The PDK used here is ASAP7 with modified .lib files: the timing, capacitance and power values were changed, while the .lef, .gds and wire RC files are unchanged. All results below are for the modified .lib, and differ from what the original PDK gives.

**config.mk**
```make
export PLATFORM = asap7
export DESIGN_NAME = ps2_key_event_decoder
export DESIGN_NICKNAME = d
export VERILOG_FILES = /design/src/rtl/tetris_input_pkg.sv /design/src/rtl/ps2_key_event_decoder_event_sfifo.sv /design/src/rtl/ps2_key_event_decoder.sv
export SDC_FILE = /design/constraint.sdc
export NUM_CORES = 1
export LEC_CHECK = 0
export ABC_AREA = 1
export ABC_CLOCK_PERIOD_IN_PS = 190
export BUFFER_PORTS_ARGS = -buffer_cell BUFx2_ASAP7_75t_R
export CORE_AREA = 1.5 1.5 21.8 22
export CORNER = TC
export CTS_BUF_LIST = BUFx4_ASAP7_75t_R BUFx8_ASAP7_75t_R BUFx16f_ASAP7_75t_R
export CTS_CLUSTER_DIAMETER = 10
export CTS_CLUSTER_SIZE = 28
export DETAILED_ROUTE_END_ITERATION = 16
export DIE_AREA = 0 0 23.3 23.5
export PLACE_DENSITY = 0.47
export SKIP_LAST_GASP = 1
export SLEW_MARGIN = 20
export SYNTH_ARGS = -nofsm -noshare
export SYNTH_HDL_FRONTEND = slang
export SYNTH_SLANG_ARGS = --single-unit
export TC_NLDM_LIB_FILES = /design/modified/asap7sc7p5t_AO_RVT_TT_nldm_211120.lib /design/modified/asap7sc7p5t_INVBUF_RVT_TT_nldm_220122.lib /design/modified/asap7sc7p5t_OA_RVT_TT_nldm_211120.lib /design/modified/asap7sc7p5t_SIMPLE_RVT_TT_nldm_211120.lib /design/modified/asap7sc7p5t_SEQ_RVT_TT_nldm_220123.lib
```
**constraint.sdc**
```tcl
# times in ps, capacitances in fF
create_clock -name ps2_clk -period 190 [get_ports ps2_clk]
set_input_delay 9.5 -clock ps2_clk [delete_from_list [all_inputs] [get_ports ps2_clk]]
set_output_delay 9.5 -clock ps2_clk [all_outputs]
set_load 3 [all_outputs]
```
**src/rtl/tetris_input_pkg.sv**
```systemverilog
// Shared definitions for the keyboard front end.
// Holds the game-key index, PS/2 scan-code constants, the event encoding,
// the prefix FSM state type and the key -> event mapping helper.
package tetris_input_pkg;

  typedef enum logic [2:0] {
    KeyNewGame = 3'd0,
    KeyRotate  = 3'd1,
    KeyLeft    = 3'd2,
    KeyRight   = 3'd3,
    KeyDown    = 3'd4
  } key_e;

  localparam int unsigned NumKeys = 5;

  localparam logic [7:0] SC_EXT      = 8'hE0;
  localparam logic [7:0] SC_BRK      = 8'hF0;
  localparam logic [7:0] SC_PAUSE    = 8'hE1;
  localparam logic [7:0] SC_NEW_GAME = 8'h31;
  localparam logic [7:0] SC_ROTATE   = 8'h75;
  localparam logic [7:0] SC_LEFT     = 8'h6B;
  localparam logic [7:0] SC_RIGHT    = 8'h74;
  localparam logic [7:0] SC_DOWN     = 8'h72;

  // Event codes seen by the downstream CDC stage; zero is never queued.
  localparam logic [2:0] EV_NONE     = 3'd0;
  localparam logic [2:0] EV_NEW_GAME = 3'd1;
  localparam logic [2:0] EV_ROTATE   = 3'd2;
  localparam logic [2:0] EV_LEFT     = 3'd3;
  localparam logic [2:0] EV_RIGHT    = 3'd4;
  localparam logic [2:0] EV_DOWN     = 3'd5;

  typedef enum logic [2:0] {
    StIdle,
    StExt,
    StBrk,
    StExtBrk,
    StPause
  } prefix_state_e;

  // Bytes swallowed after the E1 that opens the Pause/Break sequence.
  localparam logic [2:0] PAUSE_SKIP = 3'd7;

  function automatic logic [2:0] key_to_event(key_e k);
    logic [2:0] ev;
    unique case (k)
      KeyNewGame: ev = EV_NEW_GAME;
      KeyRotate:  ev = EV_ROTATE;
      KeyLeft:    ev = EV_LEFT;
      KeyRight:   ev = EV_RIGHT;
      KeyDown:    ev = EV_DOWN;
      default:    ev = EV_NONE;
    endcase
    return ev;
  endfunction

endpackage

```
**src/rtl/ps2_key_event_decoder_event_sfifo.sv**
```systemverilog
// Synchronous FIFO with count-based full/empty.
// Ports: i_clk/i_rst (async active-high) clock and reset, i_flush empties the
// queue, i_push/i_data write side (ignored when full), i_pop read side
// (ignored when empty), o_data registered head, o_empty/o_full status.
module event_sfifo #(
  parameter int unsigned WIDTH = 3,
  parameter int unsigned DEPTH = 8
) (
  input  logic             i_clk,
  input  logic             i_rst,
  input  logic             i_flush,
  input  logic             i_push,
  input  logic [WIDTH-1:0] i_data,
  input  logic             i_pop,
  output logic [WIDTH-1:0] o_data,
  output logic             o_empty,
  output logic             o_full
);

  localparam int unsigned PtrW = (DEPTH > 1) ? $clog2(DEPTH) : 1;
  localparam int unsigned CntW = PtrW + 1;
  localparam logic [CntW-1:0] FullCnt = CntW'(DEPTH);

  logic [WIDTH-1:0] r_mem [DEPTH];
  logic [PtrW-1:0]  r_wr;
  logic [PtrW-1:0]  r_rd;
  logic [CntW-1:0]  r_cnt;
  logic             w_push_ok;
  logic             w_pop_ok;

  // Full is judged on the pre-edge count, so a same-cycle pop never makes room.
  assign w_push_ok = i_push && (r_cnt != FullCnt);
  assign w_pop_ok  = i_pop && (r_cnt != '0);

  always_ff @(posedge i_clk or posedge i_rst) begin
    if (i_rst) begin
      r_wr  <= '0;
      r_rd  <= '0;
      r_cnt <= '0;
      for (int i = 0; i < int'(DEPTH); i++) begin
        r_mem[i] <= '0;
      end
    end else if (i_flush) begin
      // Collapse onto the read pointer so the visible head stays put.
      r_wr  <= r_rd;
      r_cnt <= '0;
    end else begin
      if (w_push_ok) begin
        r_mem[r_wr] <= i_data;
        r_wr        <= r_wr + PtrW'(1);
      end
      if (w_pop_ok) begin
        r_rd <= r_rd + PtrW'(1);
      end
      if (w_push_ok && !w_pop_ok) begin
        r_cnt <= r_cnt + CntW'(1);
      end else if (!w_push_ok && w_pop_ok) begin
        r_cnt <= r_cnt - CntW'(1);
      end
    end
  end

  assign o_data  = r_mem[r_rd];
  assign o_empty = (r_cnt == '0);
  assign o_full  = (r_cnt == FullCnt);

endmodule

```
**src/rtl/ps2_key_event_decoder.sv**
```systemverilog
// PS/2 scan-code decoder for the five game keys.
// Parses E0/F0/E1 prefixes, tracks held keys, suppresses keyboard typematic,
// generates its own auto-repeat and queues events for the consumer.
// Ports: ps2_clk/rst clock and async active-high reset; ps2_key_data_i and
// ps2_key_data_en_i incoming bytes; flush_i clears queue/held/repeat state;
// event_o/event_valid_o/event_ready_i output queue handshake; held_keys_o
// held state per key; overflow_cnt_o saturating count of dropped events.
module ps2_key_event_decoder
  import tetris_input_pkg::*;
#(
  parameter int unsigned FIFO_DEPTH    = 8,
  parameter int unsigned REPEAT_DELAY  = 750000,
  parameter int unsigned REPEAT_PERIOD = 150000,
  parameter logic [4:0]  REPEAT_MASK   = 5'b11100,
  parameter int unsigned OVF_W         = 8
) (
  input  logic             ps2_clk,
  input  logic             rst,
  input  logic [7:0]       ps2_key_data_i,
  input  logic             ps2_key_data_en_i,
  input  logic             flush_i,
  input  logic             event_ready_i,
  output logic [2:0]       event_o,
  output logic             event_valid_o,
  output logic [4:0]       held_keys_o,
  output logic [OVF_W-1:0] overflow_cnt_o
);

  localparam logic [OVF_W-1:0] OvfOne = OVF_W'(1);

  prefix_state_e    r_state;
  prefix_state_e    w_state_d;
  logic [2:0]       r_skip;
  logic [2:0]       w_skip_d;
  logic             w_make;
  logic             w_brk;
  logic             w_ext;
  logic             w_hit;
  key_e             w_key;

  logic [4:0]       r_held;
  logic             r_push;
  logic [2:0]       r_push_ev;
  logic             r_rep_active;
  logic             r_pending;
  key_e             r_rep_key;
  logic [31:0]      r_timer;
  logic [OVF_W-1:0] r_ovf;

  logic             w_push;
  logic [2:0]       w_push_data;
  logic             w_pop;
  logic             w_empty;
  logic             w_full;

  // Prefix FSM state register.
  always_ff @(posedge ps2_clk or posedge rst) begin
    if (rst) begin
      r_state <= StIdle;
      r_skip  <= '0;
    end else if (flush_i) begin
      r_state <= StIdle;
      r_skip  <= '0;
    end else begin
      r_state <= w_state_d;
      r_skip  <= w_skip_d;
    end
  end

  // Next state and make/break classification of the current byte.
  always_comb begin
    w_state_d = r_state;
    w_skip_d  = r_skip;
    w_make    = 1'b0;
    w_brk     = 1'b0;
    w_ext     = 1'b0;
    if (ps2_key_data_en_i) begin
      unique case (r_state)
        StIdle: begin
          if (ps2_key_data_i == SC_EXT) begin
            w_state_d = StExt;
          end else if (ps2_key_data_i == SC_BRK) begin
            w_state_d = StBrk;
          end else if (ps2_key_data_i == SC_PAUSE) begin
            w_state_d = StPause;
            w_skip_d  = PAUSE_SKIP;
          end else begin
            w_make = 1'b1;
          end
        end
        StExt: begin
          if (ps2_key_data_i == SC_BRK) begin
            w_state_d = StExtBrk;
          end else begin
            w_make    = 1'b1;
            w_ext     = 1'b1;
            w_state_d = StIdle;
          end
        end
        StBrk: begin
          w_brk     = 1'b1;
          w_state_d = StIdle;
        end
        StExtBrk: begin
          w_brk     = 1'b1;
          w_ext     = 1'b1;
          w_state_d = StIdle;
        end
        StPause: begin
          w_skip_d = r_skip - 3'd1;
          if (r_skip <= 3'd1) begin
            w_state_d = StIdle;
          end
        end
        default: w_state_d = StIdle;
      endcase
    end
  end

  // Key map on (ext, code).
  always_comb begin
    w_hit = 1'b1;
    w_key = KeyNewGame;
    if (!w_ext && ps2_key_data_i == SC_NEW_GAME) begin
      w_key = KeyNewGame;
    end else if (w_ext && ps2_key_data_i == SC_ROTATE) begin
      w_key = KeyRotate;
    end else if (w_ext && ps2_key_data_i == SC_LEFT) begin
      w_key = KeyLeft;
    end else if (w_ext && ps2_key_data_i == SC_RIGHT) begin
      w_key = KeyRight;
    end else if (w_ext && ps2_key_data_i == SC_DOWN) begin
      w_key = KeyDown;
    end else begin
      w_hit = 1'b0;
    end
  end

  // Held state, registered decode push and auto-repeat timer.
  always_ff @(posedge ps2_clk or posedge rst) begin
    if (rst) begin
      r_held       <= '0;
      r_push       <= 1'b0;
      r_push_ev    <= EV_NONE;
      r_rep_active <= 1'b0;
      r_pending    <= 1'b0;
      r_rep_key    <= KeyNewGame;
      r_timer      <= '0;
    end else if (flush_i) begin
      r_held       <= '0;
      r_push       <= 1'b0;
      r_rep_active <= 1'b0;
      r_pending    <= 1'b0;
      r_timer      <= '0;
    end else begin
      r_push <= 1'b0;
      // A pending repeat drains on any cycle the decoder is not pushing.
      if (r_pending && !r_push) begin
        r_pending <= 1'b0;
      end
      if (r_rep_active) begin
        if (r_timer == '0) begin
          r_pending <= 1'b1;
          // The zero cycle counts toward the period.
          r_timer   <= REPEAT_PERIOD - 32'd1;
        end else begin
          r_timer <= r_timer - 32'd1;
        end
      end
      if (w_make && w_hit && !r_held[w_key]) begin
        r_held[w_key] <= 1'b1;
        r_push        <= 1'b1;
        r_push_ev     <= key_to_event(w_key);
        if (REPEAT_MASK[w_key]) begin
          r_rep_key    <= w_key;
          r_timer      <= REPEAT_DELAY;
          r_rep_active <= 1'b1;
          r_pending    <= 1'b0;
        end
      end
      if (w_brk && w_hit) begin
        r_held[w_key] <= 1'b0;
        if (w_key == r_rep_key) begin
          r_rep_active <= 1'b0;
          r_pending    <= 1'b0;
        end
      end
    end
  end

  assign w_push      = r_push || r_pending;
  assign w_push_data = r_push ? r_push_ev : key_to_event(r_rep_key);
  assign w_pop       = event_valid_o && event_ready_i;

  always_ff @(posedge ps2_clk or posedge rst) begin
    if (rst) begin
      r_ovf <= '0;
    end else if (!flush_i && w_push && w_full && (r_ovf != {OVF_W{1'b1}})) begin
      r_ovf <= r_ovf + OvfOne;
    end
  end

  event_sfifo #(
    .WIDTH (3),
    .DEPTH (FIFO_DEPTH)
  ) u_fifo (
    .i_clk   (ps2_clk),
    .i_rst   (rst),
    .i_flush (flush_i),
    .i_push  (w_push),
    .i_data  (w_push_data),
    .i_pop   (w_pop),
    .o_data  (event_o),
    .o_empty (w_empty),
    .o_full  (w_full)
  );

  assign event_valid_o  = !w_empty;
  assign held_keys_o    = r_held;
  assign overflow_cnt_o = r_ovf;

endmodule
```
**asap7_excerpts/config.mk**
```make
# Some lines of asap7/config.mk
# The design's config.mk overrides what is set with ?=.
export DONT_USE_CELLS          = *x1p*_ASAP7* *xp*_ASAP7*
export DONT_USE_CELLS          += SDF* ICG*
export IO_PLACER_H             ?= M4
export IO_PLACER_V             ?= M5
export MIN_ROUTING_LAYER       ?= M2
export MIN_CLK_ROUTING_LAYER   ?= M4
export MAX_ROUTING_LAYER       ?= M7
```
**asap7_excerpts/tech.lef**
```lef
# Some lines of asap7/lef/asap7_tech_1x_201209.lef
LAYER M1
  TYPE ROUTING ;
  DIRECTION VERTICAL ;
  PITCH 0.036 ;
  WIDTH 0.018 ;
END M1
LAYER M2
  TYPE ROUTING ;
  DIRECTION HORIZONTAL ;
  WIDTH 0.018 ;
  PITCH 0.045 0.036 ;
END M2
LAYER M3
  TYPE ROUTING ;
  DIRECTION VERTICAL ;
  PITCH 0.036 ;
  WIDTH 0.018 ;
END M3
LAYER M4
  TYPE ROUTING ;
  DIRECTION HORIZONTAL ;
  PITCH 0.048 ;
  WIDTH 0.024 ;
END M4
LAYER M5
  TYPE ROUTING ;
  DIRECTION VERTICAL ;
  PITCH 0.048 ;
  WIDTH 0.024 ;
END M5
LAYER M6
  TYPE ROUTING ;
  DIRECTION HORIZONTAL ;
  PITCH 0.064 ;
  WIDTH 0.032 ;
END M6
LAYER M7
  TYPE ROUTING ;
  DIRECTION VERTICAL ;
  PITCH 0.064 ;
  WIDTH 0.032 ;
  TYPE ROUTING ;
  DIRECTION VERTICAL ;
END M7
# Some lines of asap7/lef/asap7sc7p5t_28_R_1x_220121a.lef
SITE asap7sc7p5t
  CLASS CORE ;
  SIZE 0.054 BY 0.270 ;
END asap7sc7p5t
```
**asap7_excerpts/setRC.tcl**
```tcl
# Some lines of asap7/setRC.tcl
# kohm/um and fF/um, for estimates until the routed wires are extracted.
set_layer_rc -layer M2 -resistance 4.62311E-02 -capacitance 1.84542E-01
set_layer_rc -layer M3 -resistance 3.63251E-02 -capacitance 1.53955E-01
set_layer_rc -layer M4 -resistance 2.03083E-02 -capacitance 1.89434E-01
set_layer_rc -layer M5 -resistance 1.93005E-02 -capacitance 1.71593E-01
set_layer_rc -layer M6 -resistance 1.18619E-02 -capacitance 1.76146E-01
set_layer_rc -layer M7 -resistance 1.25311E-02 -capacitance 1.47030E-01
set_wire_rc -signal -resistance 3.23151E-02 -capacitance 1.73323E-01
set_wire_rc -clock -resistance 5.13971E-02 -capacitance 1.44549E-01
```
**asap7_excerpts/modified/cells.lib**
```liberty
/* modified .lib (not the original values) */
/* Excerpt of the modified library that the flow read. Cells: for some kinds of gate, the type with
   the most total area after synthesis of run 1. It also covers part of the worst setup path after
   synthesis of run 1. Delay tables are given for some arcs of that path, cut to the rows and
   columns near its slews and loads. Where several tables fit an arc's edges, the slowest sets its
   delay; tables that set no delay on this path are left out. Further tables are examples, with
   their first few index points only. Units and nominal conditions, the same in each file, are given
   once. Other cells, attributes and tables are omitted. */
/* /design/modified/asap7sc7p5t_AO_RVT_TT_nldm_211120.lib (modified) */
library (asap7sc7p5t_AO_RVT_TT_nldm_211120) {
  delay_model : table_lookup;
  capacitive_load_unit (1,ff);
  leakage_power_unit : "1pW";
  time_unit : "1ps";
  voltage_unit : "1V";
  nom_voltage : 0.7;
  lu_table_template (delay_template_7x7_x1) {
    variable_1 : input_net_transition;
    variable_2 : total_output_net_capacitance;
  }
  cell (AO21x1_ASAP7_75t_R) {
    area : 0.08748;
    leakage_power () {
      value : 293.626;
    }
    pin (Y) {
      direction : output;
      function : "(A1 * A2) + (B)";
    }
    pin (A1) {
      direction : input;
      capacitance : 0.400338;
    }
    pin (A2) {
      direction : input;
      capacitance : 0.410414;
    }
    pin (B) {
      direction : input;
      capacitance : 0.410931;
    }
  }
  cell (AOI211x1_ASAP7_75t_R) {
    area : 0.17496;
    pin (Y) {
      direction : output;
      function : "(!A1 * !B * !C) + (!A2 * !B * !C)";
      timing () {
        related_pin : "B";
        timing_sense : negative_unate;
        timing_type : combinational;
        when : "(!A1 * A2 * !C)";
        cell_rise (delay_template_7x7_x1) {
          index_1 ("5, 10, 20");
          index_2 ("0.72, 1.44");
          values ( \
            "9.32861, 12.3824", \
            "10.2277, 13.3014", \
            "12.0189, 15.1268" \
          );
        }
      }
    }
    pin (A1) {
      direction : input;
      capacitance : 0.591373;
    }
    pin (A2) {
      direction : input;
      capacitance : 0.651642;
    }
    pin (B) {
      direction : input;
      capacitance : 0.634084;
    }
    pin (C) {
      direction : input;
      capacitance : 0.694217;
    }
  }
}
/* /design/modified/asap7sc7p5t_INVBUF_RVT_TT_nldm_220122.lib (modified) */
library (asap7sc7p5t_INVBUF_RVT_TT_nldm_211120) {
  lu_table_template (delay_template_7x7_x1) {
    variable_1 : input_net_transition;
    variable_2 : total_output_net_capacitance;
  }
  power_lut_template (power_template_7x7_x1) {
    variable_1 : input_transition_time;
    variable_2 : total_output_net_capacitance;
  }
  cell (BUFx2_ASAP7_75t_R) {
    area : 0.0729;
    leakage_power () {
      value : 229.196;
    }
    pin (Y) {
      direction : output;
      function : "A";
      timing () {
        related_pin : "A";
        timing_sense : positive_unate;
        timing_type : combinational;
        cell_rise (delay_template_7x7_x1) {
          index_1 ("5, 10, 20");
          index_2 ("1.44, 2.88, 5.76");
          values ( \
            "12.5115, 14.9611, 19.3753", \
            "13.8249, 16.223, 20.7181", \
            "16.2116, 18.6259, 23.0206" \
          );
        }
      }
    }
    pin (A) {
      direction : input;
      capacitance : 0.42208;
    }
  }
  cell (INVx1_ASAP7_75t_R) {
    area : 0.04374;
    leakage_power () {
      value : 78.7846;
    }
    pin (Y) {
      direction : output;
      function : "!A";
      timing () {
        related_pin : "A";
        timing_sense : negative_unate;
        timing_type : combinational;
        cell_fall (delay_template_7x7_x1) {
          index_1 ("5, 10, 20");
          index_2 ("0.72, 1.44, 2.88");
          values ( \
            "3.2428, 4.53396, 7.06217", \
            "4.16503, 5.48618, 8.01187", \
            "5.45729, 7.22212, 9.93692" \
          );
        }
      }
      internal_power () {
        related_pin : "A";
        rise_power (power_template_7x7_x1) {
          index_1 ("5, 10");
          index_2 ("0.72, 1.44, 2.88");
          values ( \
            "0.141028, 0.144718, 0.147211", \
            "0.134835, 0.138316, 0.139382" \
          );
        }
      }
    }
    pin (A) {
      direction : input;
      capacitance : 0.471145;
    }
  }
}
/* /design/modified/asap7sc7p5t_OA_RVT_TT_nldm_211120.lib (modified) */
library (asap7sc7p5t_OA_RVT_TT_nldm_211120) {
  lu_table_template (delay_template_7x7_x1) {
    variable_1 : input_net_transition;
    variable_2 : total_output_net_capacitance;
  }
  cell (OA21x2_ASAP7_75t_R) {
    area : 0.10206;
    leakage_power () {
      value : 254.285;
    }
    pin (Y) {
      direction : output;
      function : "(A1 * B) + (A2 * B)";
    }
    pin (A1) {
      direction : input;
      capacitance : 0.52695;
    }
    pin (A2) {
      direction : input;
      capacitance : 0.555646;
    }
    pin (B) {
      direction : input;
      capacitance : 0.544021;
    }
  }
  cell (OAI21x1_ASAP7_75t_R) {
    area : 0.11664;
    pin (Y) {
      direction : output;
      function : "(!A1 * !A2) + (!B)";
      timing () {
        related_pin : "A1";
        timing_sense : negative_unate;
        timing_type : combinational;
        cell_fall (delay_template_7x7_x1) {
          index_1 ("5, 10");
          index_2 ("0.72, 1.44");
          values ( \
            "7.11073, 9.1011", \
            "8.16739, 10.1831" \
          );
        }
      }
    }
    pin (A1) {
      direction : input;
      capacitance : 1.05678;
    }
    pin (A2) {
      direction : input;
      capacitance : 0.904872;
    }
    pin (B) {
      direction : input;
      capacitance : 1.18816;
    }
  }
}
/* /design/modified/asap7sc7p5t_SIMPLE_RVT_TT_nldm_211120.lib (modified) */
library (asap7sc7p5t_SIMPLE_RVT_TT_nldm_211120) {
  lu_table_template (delay_template_7x7_x1) {
    variable_1 : input_net_transition;
    variable_2 : total_output_net_capacitance;
  }
  power_lut_template (power_template_7x7_x1) {
    variable_1 : input_transition_time;
    variable_2 : total_output_net_capacitance;
  }
  cell (AND2x2_ASAP7_75t_R) {
    area : 0.08748;
    pin (Y) {
      direction : output;
      function : "(A * B)";
      timing () {
        related_pin : "B";
        timing_sense : positive_unate;
        timing_type : combinational;
        cell_fall (delay_template_7x7_x1) {
          index_1 ("10, 20");
          index_2 ("1.44, 2.88, 5.76");
          values ( \
            "18.6281, 21.4286, 26.1941", \
            "21.9352, 24.7175, 29.4962" \
          );
        }
      }
    }
    pin (A) {
      direction : input;
      capacitance : 0.454326;
    }
    pin (B) {
      direction : input;
      capacitance : 0.494743;
    }
  }
  cell (AND3x1_ASAP7_75t_R) {
    area : 0.08748;
    leakage_power () {
      value : 201.52;
    }
    pin (Y) {
      direction : output;
      function : "(A * B * C)";
    }
    pin (A) {
      direction : input;
      capacitance : 0.55437;
    }
    pin (B) {
      direction : input;
      capacitance : 0.519834;
    }
    pin (C) {
      direction : input;
      capacitance : 0.519153;
    }
  }
  cell (FAx1_ASAP7_75t_R) {
    area : 0.20412;
    leakage_power () {
      value : 396.793;
    }
    pin (CON) {
      direction : output;
      function : "(!A * !B) + (!A * !CI) + (!B * !CI)";
      timing () {
        related_pin : "CI";
        timing_sense : negative_unate;
        timing_type : combinational;
        when : "(!A * B)";
        cell_rise (delay_template_7x7_x1) {
          index_1 ("5, 10, 20");
          index_2 ("0.72, 1.44");
          values ( \
            "10.3764, 13.6409", \
            "11.2405, 14.4915", \
            "12.9306, 16.2304" \
          );
        }
      }
    }
    pin (SN) {
      direction : output;
      function : "(A * B * !CI) + (A * !B * CI) + (!A * B * CI) + (!A * !B * !CI)";
    }
    pin (A) {
      direction : input;
      capacitance : 1.73561;
    }
    pin (B) {
      direction : input;
      capacitance : 1.89687;
    }
    pin (CI) {
      direction : input;
      capacitance : 1.41974;
    }
  }
  cell (NAND2x1_ASAP7_75t_R) {
    area : 0.08748;
    leakage_power () {
      value : 239.037;
    }
    pin (Y) {
      direction : output;
      function : "(!A) + (!B)";
      internal_power () {
        related_pin : "B";
        rise_power (power_template_7x7_x1) {
          index_1 ("5, 10, 20");
          index_2 ("0.72, 1.44, 2.88");
          values ( \
            "0.226857, 0.235881, 0.24319", \
            "0.217932, 0.225003, 0.233181", \
            "0.209104, 0.214483, 0.222632" \
          );
        }
      }
    }
    pin (A) {
      direction : input;
      capacitance : 0.792146;
    }
    pin (B) {
      direction : input;
      capacitance : 0.792265;
    }
  }
  cell (NAND2x2_ASAP7_75t_R) {
    area : 0.1458;
    pin (Y) {
      direction : output;
      function : "(!A) + (!B)";
      timing () {
        related_pin : "B";
        timing_sense : negative_unate;
        timing_type : combinational;
        cell_fall (delay_template_7x7_x1) {
          index_1 ("5, 10, 20");
          index_2 ("2.88, 5.76");
          values ( \
            "4.76185, 7.01892", \
            "5.65337, 7.92833", \
            "7.16828, 9.65585" \
          );
        }
      }
    }
    pin (A) {
      direction : input;
      capacitance : 1.53764;
    }
    pin (B) {
      direction : input;
      capacitance : 1.63162;
    }
  }
  cell (NOR2x1_ASAP7_75t_R) {
    area : 0.08748;
    leakage_power () {
      value : 112.426;
    }
    pin (Y) {
      direction : output;
      function : "(!A * !B)";
      timing () {
        related_pin : "A";
        timing_sense : negative_unate;
        timing_type : combinational;
        cell_rise (delay_template_7x7_x1) {
          index_1 ("5, 10, 20");
          index_2 ("0.72, 1.44");
          values ( \
            "7.21701, 9.39869", \
            "8.38622, 10.5851", \
            "10.2426, 12.6894" \
          );
        }
      }
    }
    pin (A) {
      direction : input;
      capacitance : 0.841142;
    }
    pin (B) {
      direction : input;
      capacitance : 0.854431;
    }
  }
  cell (OR3x1_ASAP7_75t_R) {
    area : 0.08748;
    leakage_power () {
      value : 191.646;
    }
    pin (Y) {
      direction : output;
      function : "(A) + (B) + (C)";
      timing () {
        related_pin : "A";
        timing_sense : positive_unate;
        timing_type : combinational;
        cell_rise (delay_template_7x7_x1) {
          index_1 ("5, 10");
          index_2 ("0.72, 1.44");
          values ( \
            "13.7038, 16.8559", \
            "15.4298, 18.5759" \
          );
        }
      }
    }
    pin (A) {
      direction : input;
      capacitance : 0.479122;
    }
    pin (B) {
      direction : input;
      capacitance : 0.44798;
    }
    pin (C) {
      direction : input;
      capacitance : 0.448212;
    }
  }
  cell (TIEHIx1_ASAP7_75t_R) {
    area : 0.04374;
    leakage_power () {
      value : 2.41129;
    }
    pin (H) {
      direction : output;
      function : "1";
    }
  }
  cell (XNOR2x2_ASAP7_75t_R) {
    area : 0.16038;
    pin (Y) {
      direction : output;
      function : "(A * B) + (!A * !B)";
      timing () {
        related_pin : "B";
        timing_sense : negative_unate;
        timing_type : combinational;
        when : "!A";
        cell_fall (delay_template_7x7_x1) {
          index_1 ("20, 40");
          index_2 ("1.44, 2.88, 5.76");
          values ( \
            "26.3844, 28.8993, 32.997", \
            "29.0916, 31.6032, 35.6976" \
          );
        }
      }
    }
    pin (A) {
      direction : input;
      capacitance : 0.943475;
    }
    pin (B) {
      direction : input;
      capacitance : 0.912138;
    }
  }
  cell (XOR2x2_ASAP7_75t_R) {
    area : 0.16038;
    leakage_power () {
      value : 433.124;
    }
    pin (Y) {
      direction : output;
      function : "(A * !B) + (!A * B)";
    }
    pin (A) {
      direction : input;
      capacitance : 0.893212;
    }
    pin (B) {
      direction : input;
      capacitance : 0.94287;
    }
  }
}
/* /design/modified/asap7sc7p5t_SEQ_RVT_TT_nldm_220123.lib (modified) */
library (asap7sc7p5t_SEQ_RVT_TT_nldm_220123) {
  lu_table_template (delay_template_7x7) {
    variable_1 : input_net_transition;
    variable_2 : total_output_net_capacitance;
  }
  power_lut_template (passive_power_template_7x1) {
    variable_1 : input_transition_time;
  }
  cell (DFFASRHQNx1_ASAP7_75t_R) {
    area : 0.37908;
    leakage_power () {
      value : 620.393;
    }
    pin (QN) {
      direction : output;
      function : "IQN";
      timing () {
        related_pin : "CLK";
        timing_sense : non_unate;
        timing_type : rising_edge;
        cell_rise (delay_template_7x7) {
          index_1 ("5, 10");
          index_2 ("0.72, 1.44");
          values ( \
            "42.5674, 46.8723", \
            "43.9989, 48.3023" \
          );
        }
      }
    }
    pin (CLK) {
      direction : input;
      capacitance : 0.476786;
      internal_power () {
        when : "(!D * !RESETN * !SETN * !QN)";
        rise_power (passive_power_template_7x1) {
          index_1 ("5, 10");
          values ( \
            "0.304396, 0.301083" \
          );
        }
      }
    }
    pin (D) {
      direction : input;
      capacitance : 0.578529;
    }
    pin (RESETN) {
      direction : input;
      capacitance : 0.761984;
    }
    pin (SETN) {
      direction : input;
      capacitance : 1.11183;
    }
    ff (IQN,IQNN) {
      clear : "!SETN";
      clocked_on : "CLK";
      next_state : "!D";
      preset : "!RESETN";
    }
  }
}
```
# results with the modified .lib
Use of the excerpt's cells after synthesis of run 1
- cells by type (cell type ; number ; total area (um^2)):
    DFFASRHQNx1 ; 94 ; 35.634
    NAND2x1 ; 152 ; 13.297
    INVx1 ; 137 ; 5.992
    NOR2x1 ; 50 ; 4.374
    AO21x1 ; 48 ; 4.199
    XOR2x2 ; 26 ; 4.170
    NAND2x2 ; 16 ; 2.333
    BUFx2 ; 27 ; 1.968
    OA21x2 ; 18 ; 1.837
    AND3x1 ; 18 ; 1.575
    XNOR2x2 ; 9 ; 1.443
    OR3x1 ; 11 ; 0.962
    OAI21x1 ; 7 ; 0.816
    AND2x2 ; 7 ; 0.612
    FAx1 ; 2 ; 0.408
    AOI211x1 ; 2 ; 0.350
    TIEHIx1 ; 1 ; 0.044
    types not in the excerpt (20) ; 160 ; 21.039
    total ; 785 ; 101.054

Cell delays on the worst setup path before layout of run 1
OpenSTA, ideal clock, no wires.
- path type: register to register
- clock arrival at the launching flip-flop: 0.0 ps
- arcs (cell type ; arc ; edges ; input slew (ps) ; fanout ; output load (fF) ; arc delay (ps) ; arrival at the output (ps)):
    DFFASRHQNx1 ; CLK -> QN ; rise -> rise ; 0.0 ; 2 ; 1.26 ; 44.4 ; 44.4
    NAND2x1 ; A -> Y ; rise -> fall ; 20.4 ; 1 ; 0.47 ; 5.3 ; 49.7
    INVx1 ; A -> Y ; fall -> rise ; 5.6 ; 1 ; 0.79 ; 4.0 ; 53.7
    NAND2x1 ; B -> Y ; rise -> fall ; 5.1 ; 3 ; 1.80 ; 5.3 ; 58.9
    INVx1 ; A -> Y ; fall -> rise ; 8.5 ; 1 ; 1.63 ; 6.4 ; 65.3
    NAND2x2 ; B -> Y ; rise -> fall ; 9.2 ; 2 ; 3.49 ; 6.0 ; 71.3
    AND2x2 ; B -> Y ; fall -> fall ; 10.1 ; 2 ; 1.26 ; 18.3 ; 89.6
    INVx1 ; A -> Y ; fall -> rise ; 8.5 ; 3 ; 2.96 ; 9.2 ; 98.9
    NAND2x2 ; B -> Y ; rise -> fall ; 15.3 ; 6 ; 5.65 ; 8.7 ; 107.6
    FAx1 ; CI -> CON ; fall -> rise ; 11.9 ; 1 ; 0.47 ; 10.4 ; 118.1
    INVx1 ; A -> Y ; rise -> fall ; 17.3 ; 1 ; 1.42 ; 6.7 ; 124.8
    FAx1 ; CI -> CON ; fall -> rise ; 7.4 ; 1 ; 0.91 ; 11.7 ; 136.4
    XNOR2x2 ; B -> Y ; rise -> fall ; 20.8 ; 1 ; 0.47 ; 24.8 ; 161.2
    INVx1 ; A -> Y ; fall -> rise ; 6.3 ; 2 ; 1.70 ; 6.1 ; 167.3
    OAI21x1 ; A1 -> Y ; rise -> fall ; 9.3 ; 1 ; 0.63 ; 7.8 ; 175.1
    AOI211x1 ; B -> Y ; fall -> rise ; 12.8 ; 1 ; 0.58 ; 10.1 ; 185.2
- arrival time: 185.2 ps
- required time: 172.0 ps
- setup slack: -13.2 ps

# results with the modified .lib
==> results of run 1 <==
-- routing by layer --
layer / vias to the layer above / global-route usage / wire [µm]
M7: - / 0 / 0
M6: 0 / 0 / 0
M5: 0 / 0.0123 / 40
M4: 33 / 0.00993 / 65
M3: 123 / 0.0832 / 917
M2: 3688 / 0.104 / 853
M1: 2706 / - / -
-- layout by cell type (no fill, tap or decap), types with 3 or more instances in the layout --
master       instances
OAI21x1              7
BUFx16f              3
OA21x2              18
INVx1              118
INVx2               44
XNOR2x2              9
AOI21x1             27
NOR2x1              48
NAND2x2             31
AO22x1               4
BUFx2               35
AND3x1              17
INVx3                6
NAND3x2             30
DFFASRHQNx1         94
BUFx3              106
TIEHIx1             94
AND2x2               5
NAND2x1            137
BUFx4                9
AO32x1               3
NOR2x2               9
XOR2x2              26
BUFx6f              17
NAND3x1             33
AO21x1              48
OR3x1               11
BUFx12f              3
-- layout make-up --
class / instances / area share
clock buffer: 12 / 0.0146
sequential: 94 / 0.276
inverter: 169 / 0.0642
clock inverter: 4 / 0.0104
timing repair buffer: 161 / 0.117
tie: 94 / 0.0318
tap: 150 / 0.0339
timing repair inverter: 1 / 0.000452
multi-input combinational: 483 / 0.452
-- where the power goes --
group,internal (µW),total (µW),switching (µW)
clock network,283,517,234
logic,324,637,313
registers,543,584,40.9
total,1150,1740,588
-- flip-flops by register name (all words and copies together) (netlist names) --
signal and count:
r_timer 32, u_fifo.r_mem 24, overflow_cnt_o 8, held_keys_o 5, u_fifo.r_cnt 4, r_push_ev 3, r_rep_key 3, r_skip 3
r_state 3, u_fifo.r_rd 3, u_fifo.r_wr 3, r_pending 1, r_push 1, r_rep_active 1
-- final timing paths --
check                                  end       startpoint  cells past startpoint
max                             event_o[0]   u_fifo.r_rd[0]                      6
min                         held_keys_o[3]          flush_i                      4
max reg2reg                u_fifo.r_cnt[3]  u_fifo.r_cnt[1]                     13
min reg2reg                      r_skip[2]        r_skip[2]                      1
max in group asynchronous  u_fifo.r_cnt[2]              rst                      6
min in group asynchronous       r_timer[5]              rst                      6
-- through the flow --
| step | hold slack (ps) | setup TNS (ps) |
|---|---|---|
| global placement | 18.9 | -2.04 |
| global route | 1.32 | -384 |
| CTS | 0.609 | -73.5 |
| detailed placement | 19.0 | -4.22 |
| finish | 3.71 | -52.0 |
| floorplan | 26.7 | -22.6 |
-- worst register-to-register path: cells and delay by family, from the launching register on --
family | cells | stage delay [ps]
AND/OR/NAND/NOR | 5 | 47
AO/OA/AOI/OAI | 2 | 18
adder cells (fa/ha/maj) | 2 | 22
flip-flops | 1 | 52
buffers and inverters | 3 | 15
XOR/XNOR | 1 | 26
-- what timing repair did --
item / in CTS / in global routing
pin swaps: 23 / 59
gates resized for setup: 25 / 67
setup buffers: 9 / 29
endpoints found under the hold margin: 37 / 2
cloned: 2 / 2
setup endpoints to repair: 40 / 72
hold buffers: 6 / 3
-- logic make-up (layout without fill, tap and decap cells) --
| family | after synthesis | count (layout) | share of synthesized area |
|---|---|---|---|
| simple gates | 330 | 330 | 0.353 |
| buf+inv | 207 | 347 | 0.113 |
| flops | 94 | 94 | 0.353 |
| compound gates | 114 | 114 | 0.118 |
| xor+xnor | 37 | 37 | 0.0590 |
| fa+ha+maj | 2 | 2 | 0.00404 |
| other cells | 1 | 94 | 0.000433 |
==> metrics.txt, run 1 <==
Ports=30; Die Span Y=23.5 µm; post-route setup slack=-15.4 ps; critical path class=reg -> out; post-layout min period=around 210 ps; Post-Syn Instances=~790; Fin Clk Skew=roughly 4.6 ps; residual DRC count=0; Final Hold Fails=0; share of cells above drive strength 1=0.358; port bufs=29; CTS tree=done; CTS clk-pin slew, worst paths=roughly 25 ps; Buffers & Inverters on Critical Path=2; largest net degree at the start of global routing=53; synth unique cells=37; DR iter-0 viols=around 130; RSZ-0062 raised after global routing=yes; Inserted Clock Buffers=9; Worst EP arrival=196 ps; drt wl/cell=1.61 µm; proportion of synthesized chip area in sequential cells=0.353; flop-to-flop setup slack=-4 ps; Detail Route Antenna Nets=0; slowest cell on the critical path=DFFASRHQNx1; core footprint=between 400 and 500 µm²; FFs w/ async S/R, synth=1.00; failing checks=setup timing; fillers=a little under 2,000; peak supply drop=between 6000 and 7000 µV; multi-input logic area=58.4 µm²; Final #Nets=~1,000; Hold Crit Class=in -> reg; Largest stage delay, worst path=roughly 60 ps; Vias=between 6,000 and 7,000; maximum root-to-sink buffer count=2; Util after Layout=0.315; H-tree Lvls=3; CTS root buf=BUFx4; top-count cell post-synth=NAND2x1; Tot GR Track Use=0.0428; most used cell, CP=AO21x1; clock latency on the worst-skew pair=49 ps; Post-DP HPWL=roughly 1400 µm; delay-heaviest family, CP=flip-flops; n_diodes=0; top-area cell type share of the netlist area=0.353; Mapped Avg Cell Area=between 0.1 and 0.15 µm²; dpl ws=-3.61 ps; GP Congestion=~0.53; Pleak=around 0.24 µW; Initial Util=0.246; area taken by flip-flops and latches=about 36 µm²; top cells by area, synth=DFFASRHQNx1, NAND2x1, NAND3x1; Post-synth top cells=NAND2x1, INVx1, DFFASRHQNx1; Required @ worst endpoint=around 180 ps; final wirelength=1880 µm; Max Slew Vio Count=0; Yosys top cell by area=DFFASRHQNx1; Die Area=548 µm²; placed insts=~1,100; Via density=between 5 and 6; die width=between 20 and 25 µm; row count=between 70 and 80; slew margin rel.=0.686; #FFs+latches synth=94; Max Cap Viol=0; global route total overflow=0; TritonRoute pass-1 iters=3; most used flip-flop cell after synthesis=DFFASRHQNx1; Cell Area, Synth=between 100 and 150 µm²; Final Cycle Share=1.08; Design Area, Final=roughly 130 µm²; # clock sinks=between 90 and 100; Worst setup EP type=output port; Worst-Margin Slew=around 100 ps; status=finished, violations left; Final setup viols=11; Critical Path, Cell by Cell=BUFx6f -> AO21x1 -> AO21x1 -> AOI21x1 -> AO21x1 -> BUFx3; first-pass GRT wire length=3060 µm; total power=around 1700 µW; Final Non-Filler Cells=1,168; Cell Area, Placed=116 µm²; crit start category=flip-flop; PD cells=between 10,000 and 15,000 nW/µm²; f_max=slightly below 5000 MHz; yosys warns=1; critical path fanouts, max=7; area delta synth->final=27.8%; number of global-route vias before repair=6,289
Note: power is estimated with default switching activity, not from simulation.
==> run 2, diff against run 1 <==
--- a/config.mk
+++ b/config.mk
@@ -5,17 +5,16 @@
 export SDC_FILE = /design/constraint.sdc
 export NUM_CORES = 1
 export LEC_CHECK = 0
-export ABC_AREA = 1
 export ABC_CLOCK_PERIOD_IN_PS = 190
 export BUFFER_PORTS_ARGS = -buffer_cell BUFx2_ASAP7_75t_R
-export CORE_AREA = 1.5 1.5 21.8 22
+export CORE_AREA = 1.5 1.5 20 20.2
 export CORNER = TC
 export CTS_BUF_LIST = BUFx4_ASAP7_75t_R BUFx8_ASAP7_75t_R BUFx16f_ASAP7_75t_R
 export CTS_CLUSTER_DIAMETER = 10
 export CTS_CLUSTER_SIZE = 28
 export DETAILED_ROUTE_END_ITERATION = 16
-export DIE_AREA = 0 0 23.3 23.5
-export PLACE_DENSITY = 0.47
+export DIE_AREA = 0 0 21.5 21.7
+export PLACE_DENSITY = 0.48
 export SKIP_LAST_GASP = 1
 export SLEW_MARGIN = 20
 export SYNTH_ARGS = -nofsm -noshare
# results with the modified .lib
==> metrics.txt, run 2 <==
Psw=498 µW (was 588 µW); Hold Crit Class=in -> async (was in -> reg); Cell Area, Synth=84.3 µm² (was 101 µm²); Via density=6.12 (was 5.61); critical path class=reg -> reg (was reg -> out); post-layout min period=288 ps (was 205 ps); Largest stage delay, worst path=52 ps (was 60 ps); n_diodes=0 (unchanged); drt wl/cell=1.72 µm (was 1.61 µm); Tot GR Track Use=0.0478 (was 0.0428); GP Congestion=0.532 (about the same); Final Hold Fails=0 (unchanged); status=finished, violations left (unchanged); Final #Nets=918 (was 1,028); Reg power frac=0.354 (was 0.336); CTS root buf=BUFx4 (unchanged); proportion of synthesized chip area in sequential cells=0.423 (was 0.353); DR iter-0 viols=91 (was 125); maximum root-to-sink buffer count=2 (unchanged); Required @ worst endpoint=232 ps (was 181 ps); most frequent cells in the layout=BUFx3, DFFASRHQNx1, TIEHIx1, INVx1 (was NAND2x1, INVx1, BUFx3, DFFASRHQNx1, TIEHIx1); Worst-Margin Slew=70.2 ps (was 100 ps); final wirelength=1800 µm (was 1880 µm); Util after Layout=0.334 (was 0.315); slowest cell on the critical path=DFFASRHQNx1 (unchanged); Max Cap Viol=0 (unchanged); wl on M2=833 µm (was 853 µm); RSZ-0062 raised after global routing=yes (unchanged); CTS clk-pin slew, worst paths=20 ps (was 25 ps); top-count cell post-synth=DFFASRHQNx1 (was NAND2x1); peak supply drop=4260 µV (was 6760 µV); Mapped Avg Cell Area=0.139 µm² (was 0.129 µm²); CTS tree=done (unchanged); switching share of power=0.320 (was 0.338); Yosys top cell by area=DFFASRHQNx1 (unchanged); Final Cycle Share=1.52 (was 1.08); Inserted Clock Buffers=9 (unchanged); dpl ws=-94.0 ps (was -3.61 ps); failing checks=setup timing (unchanged); Die Span Y=21.7 µm (was 23.5 µm); f_max=3470 MHz (was 4870 MHz); Detail Route Antenna Nets=0 (unchanged); first-pass GRT wire length=2930 µm (was 3060 µm); most used flip-flop cell after synthesis=DFFASRHQNx1 (unchanged); die width=21.5 µm (was 23.3 µm); Initial Util=0.248 (was 0.246); Pleak=0.202 µW (was 0.241 µW); slew margin rel.=0.781 (was 0.686); TNS Setup=-5822 ps (was -52.0 ps); cell count of the worst reg-to-reg path=8 (was 13); flop-to-flop setup slack=-98 ps (was -4 ps); M4 Wirelength=93 µm (was 65 µm); TritonRoute pass-1 iters=4 (was 3); Post-Syn Instances=606 (was 785); Critical Path, Cell by Cell=NAND2x1 -> OR5x1 -> OR4x1 -> OA211x2 -> OR3x1 -> OA21x2 -> BUFx6f -> AND2x4 (was BUFx6f -> AO21x1 -> AO21x1 -> AOI21x1 -> AO21x1 -> BUFx3); area delta synth->final=34.6% (was 27.8%); number of global-route vias before repair=5,971 (was 6,289); Design Area, Final=113 µm² (was 129 µm²); Worst EP arrival=330 ps (was 196 ps); critical path fanouts, max=18 (was 7); Die Area=467 µm² (was 548 µm²); Fin Clk Skew=3.39 ps (was 4.57 ps); Clk network pwr share=0.202 (was 0.297); H-tree Lvls=3 (unchanged); commonest non-fill, non-tap cell in the layout=BUFx3 (was NAND2x1); Worst setup EP type=flip-flop (was output port); top cells by area, synth=DFFASRHQNx1, XNOR2x2, OA21x2 (was DFFASRHQNx1, NAND2x1, NAND3x1); PD cells=13,700 nW/µm² (was 13,500 nW/µm²); core footprint=339 µm² (was 410 µm²); residual DRC count=0 (unchanged); share of cells above drive strength 1=0.459 (was 0.358); Gate power share=0.444 (was 0.367); #FFs+latches synth=94 (unchanged); Post-synth top cells=DFFASRHQNx1, INVx1, NAND2x1 (was NAND2x1, INVx1, DFFASRHQNx1); Max Slew Vio Count=0 (unchanged); clock latency on the worst-skew pair=46 ps (was 49 ps); Int Power=1060 µW (was 1150 µW); Cell Area, Placed=108 µm² (was 116 µm²); Fin Hold WS=2.62 ps (was 3.71 ps); Most flops, register=r_timer (unchanged); synth unique cells=35 (was 37); yosys warns=1 (unchanged); global route total overflow=0 (unchanged); top-area cell type share of the netlist area=0.423 (was 0.353); Largest register FFs=32 (unchanged); FFs w/ async S/R, synth=1.00 (unchanged); largest net degree at the start of global routing=27 (was 53); crit start category=flip-flop (unchanged); Ports=30 (unchanged); Post-DP HPWL=1360 µm (was 1380 µm); post-route setup slack=-98.3 ps (was -15.4 ps); Vias=6,381 (was 6,550); row count=68 (was 75); # clock sinks=94 (unchanged); port bufs=29 (unchanged); Final setup viols=91 (was 11); WL M3=842 µm (was 917 µm)
==> run 2: cell types whose count changed after synthesis, moves of 21 or more <==
cell,before,now
AND2x2,7,32
INVx2,29,0
NAND2x1,152,44
INVx1,137,69
NOR2x1,50,12
NAND3x1,57,2
XOR2x2,26,5
OA21x2,18,41
XNOR2x2,9,35
==> run 2: repair_timing <==
item / in CTS / in global routing
pin swaps: 46 / 19
hold buffers: 6 / 0
setup buffers: 21 / 12
gates cloned: 1 / 0
hold endpoints to repair: 31 / 0
gates resized for setup: 24 / 12
endpoints found under the setup margin: 92 / 92
==> run 2: worst paths after layout <==
| check | to | from |
|---|---|---|
| max | r_timer[11] | r_state[2] |
| min | r_timer[18] | rst |
| max reg2reg | r_timer[11] | r_state[2] |
| min reg2reg | held_keys_o[0] | held_keys_o[0] |
| max in group asynchronous | u_fifo.r_mem[6] | rst |
| min in group ps2_clk | r_state[1] | ps2_key_data_en_i |
==> run 2: layout make-up <==
| cell class | instances | area, µm² |
|---|---|---|
| Fill cell | 1648 | 226 |
| Sequential cell | 94 | 35.6 |
| Clock inverter | 5 | 0.292 |
| Multi-Input combinational cell | 403 | 43.6 |
| Tap cell | 136 | 3.97 |
| Clock buffer | 9 | 0.919 |
| Timing Repair Buffer | 232 | 21.8 |
| Tie cell | 94 | 4.11 |
| Inverter | 69 | 3.08 |
==> run 2: cells by family after synthesis <==
kind of cell	Yosys count	synth area share
adder cells (fa/ha/maj)	2	0.00485
other	1	0.000519
buffers and inverters	108	0.0725
AND/OR/NAND/NOR	226	0.251
AO/OA/AOI/OAI	135	0.172
XOR/XNOR	40	0.0761
flip-flops	94	0.423
==> run 2: power groups by stage <==
stage          Clock [µW]  Combinational [µW]  Sequential (µW)
2_1_floorplan           0                 458              559
3_3_place_gp            0                 612              564
3_5_place_dp            0                 611              563
4_1_cts               325                 685              552
5_1_grt               344                 724              555
6_report              315                 692              552
==> run 2: through the flow <==
step	instances	total power (µW)
2_1_floorplan	699	1020
3_3_place_gp	993	1180
3_5_place_dp	993	1170
4_1_cts	1034	1560
5_1_grt	1042	1620
6_report	1042	1560
==> run 2: critical path: cells and delay by family, from the launching register on <==
kind | cells | cell delay, ps
compound gates | 2 | 61
simple gates | 5 | 149
flops | 1 | 52
buf+inv | 1 | 16
==> run 2: layer usage <==
metal	global-route usage	vias up	part of all wire
M5	0.0114	0	0.014
M4	0.0117	22	0.052
M7	0	-	0
M6	0	0	0
M2	0.122	3640	0.46
M1	-	2549	-
M3	0.0892	170	0.47
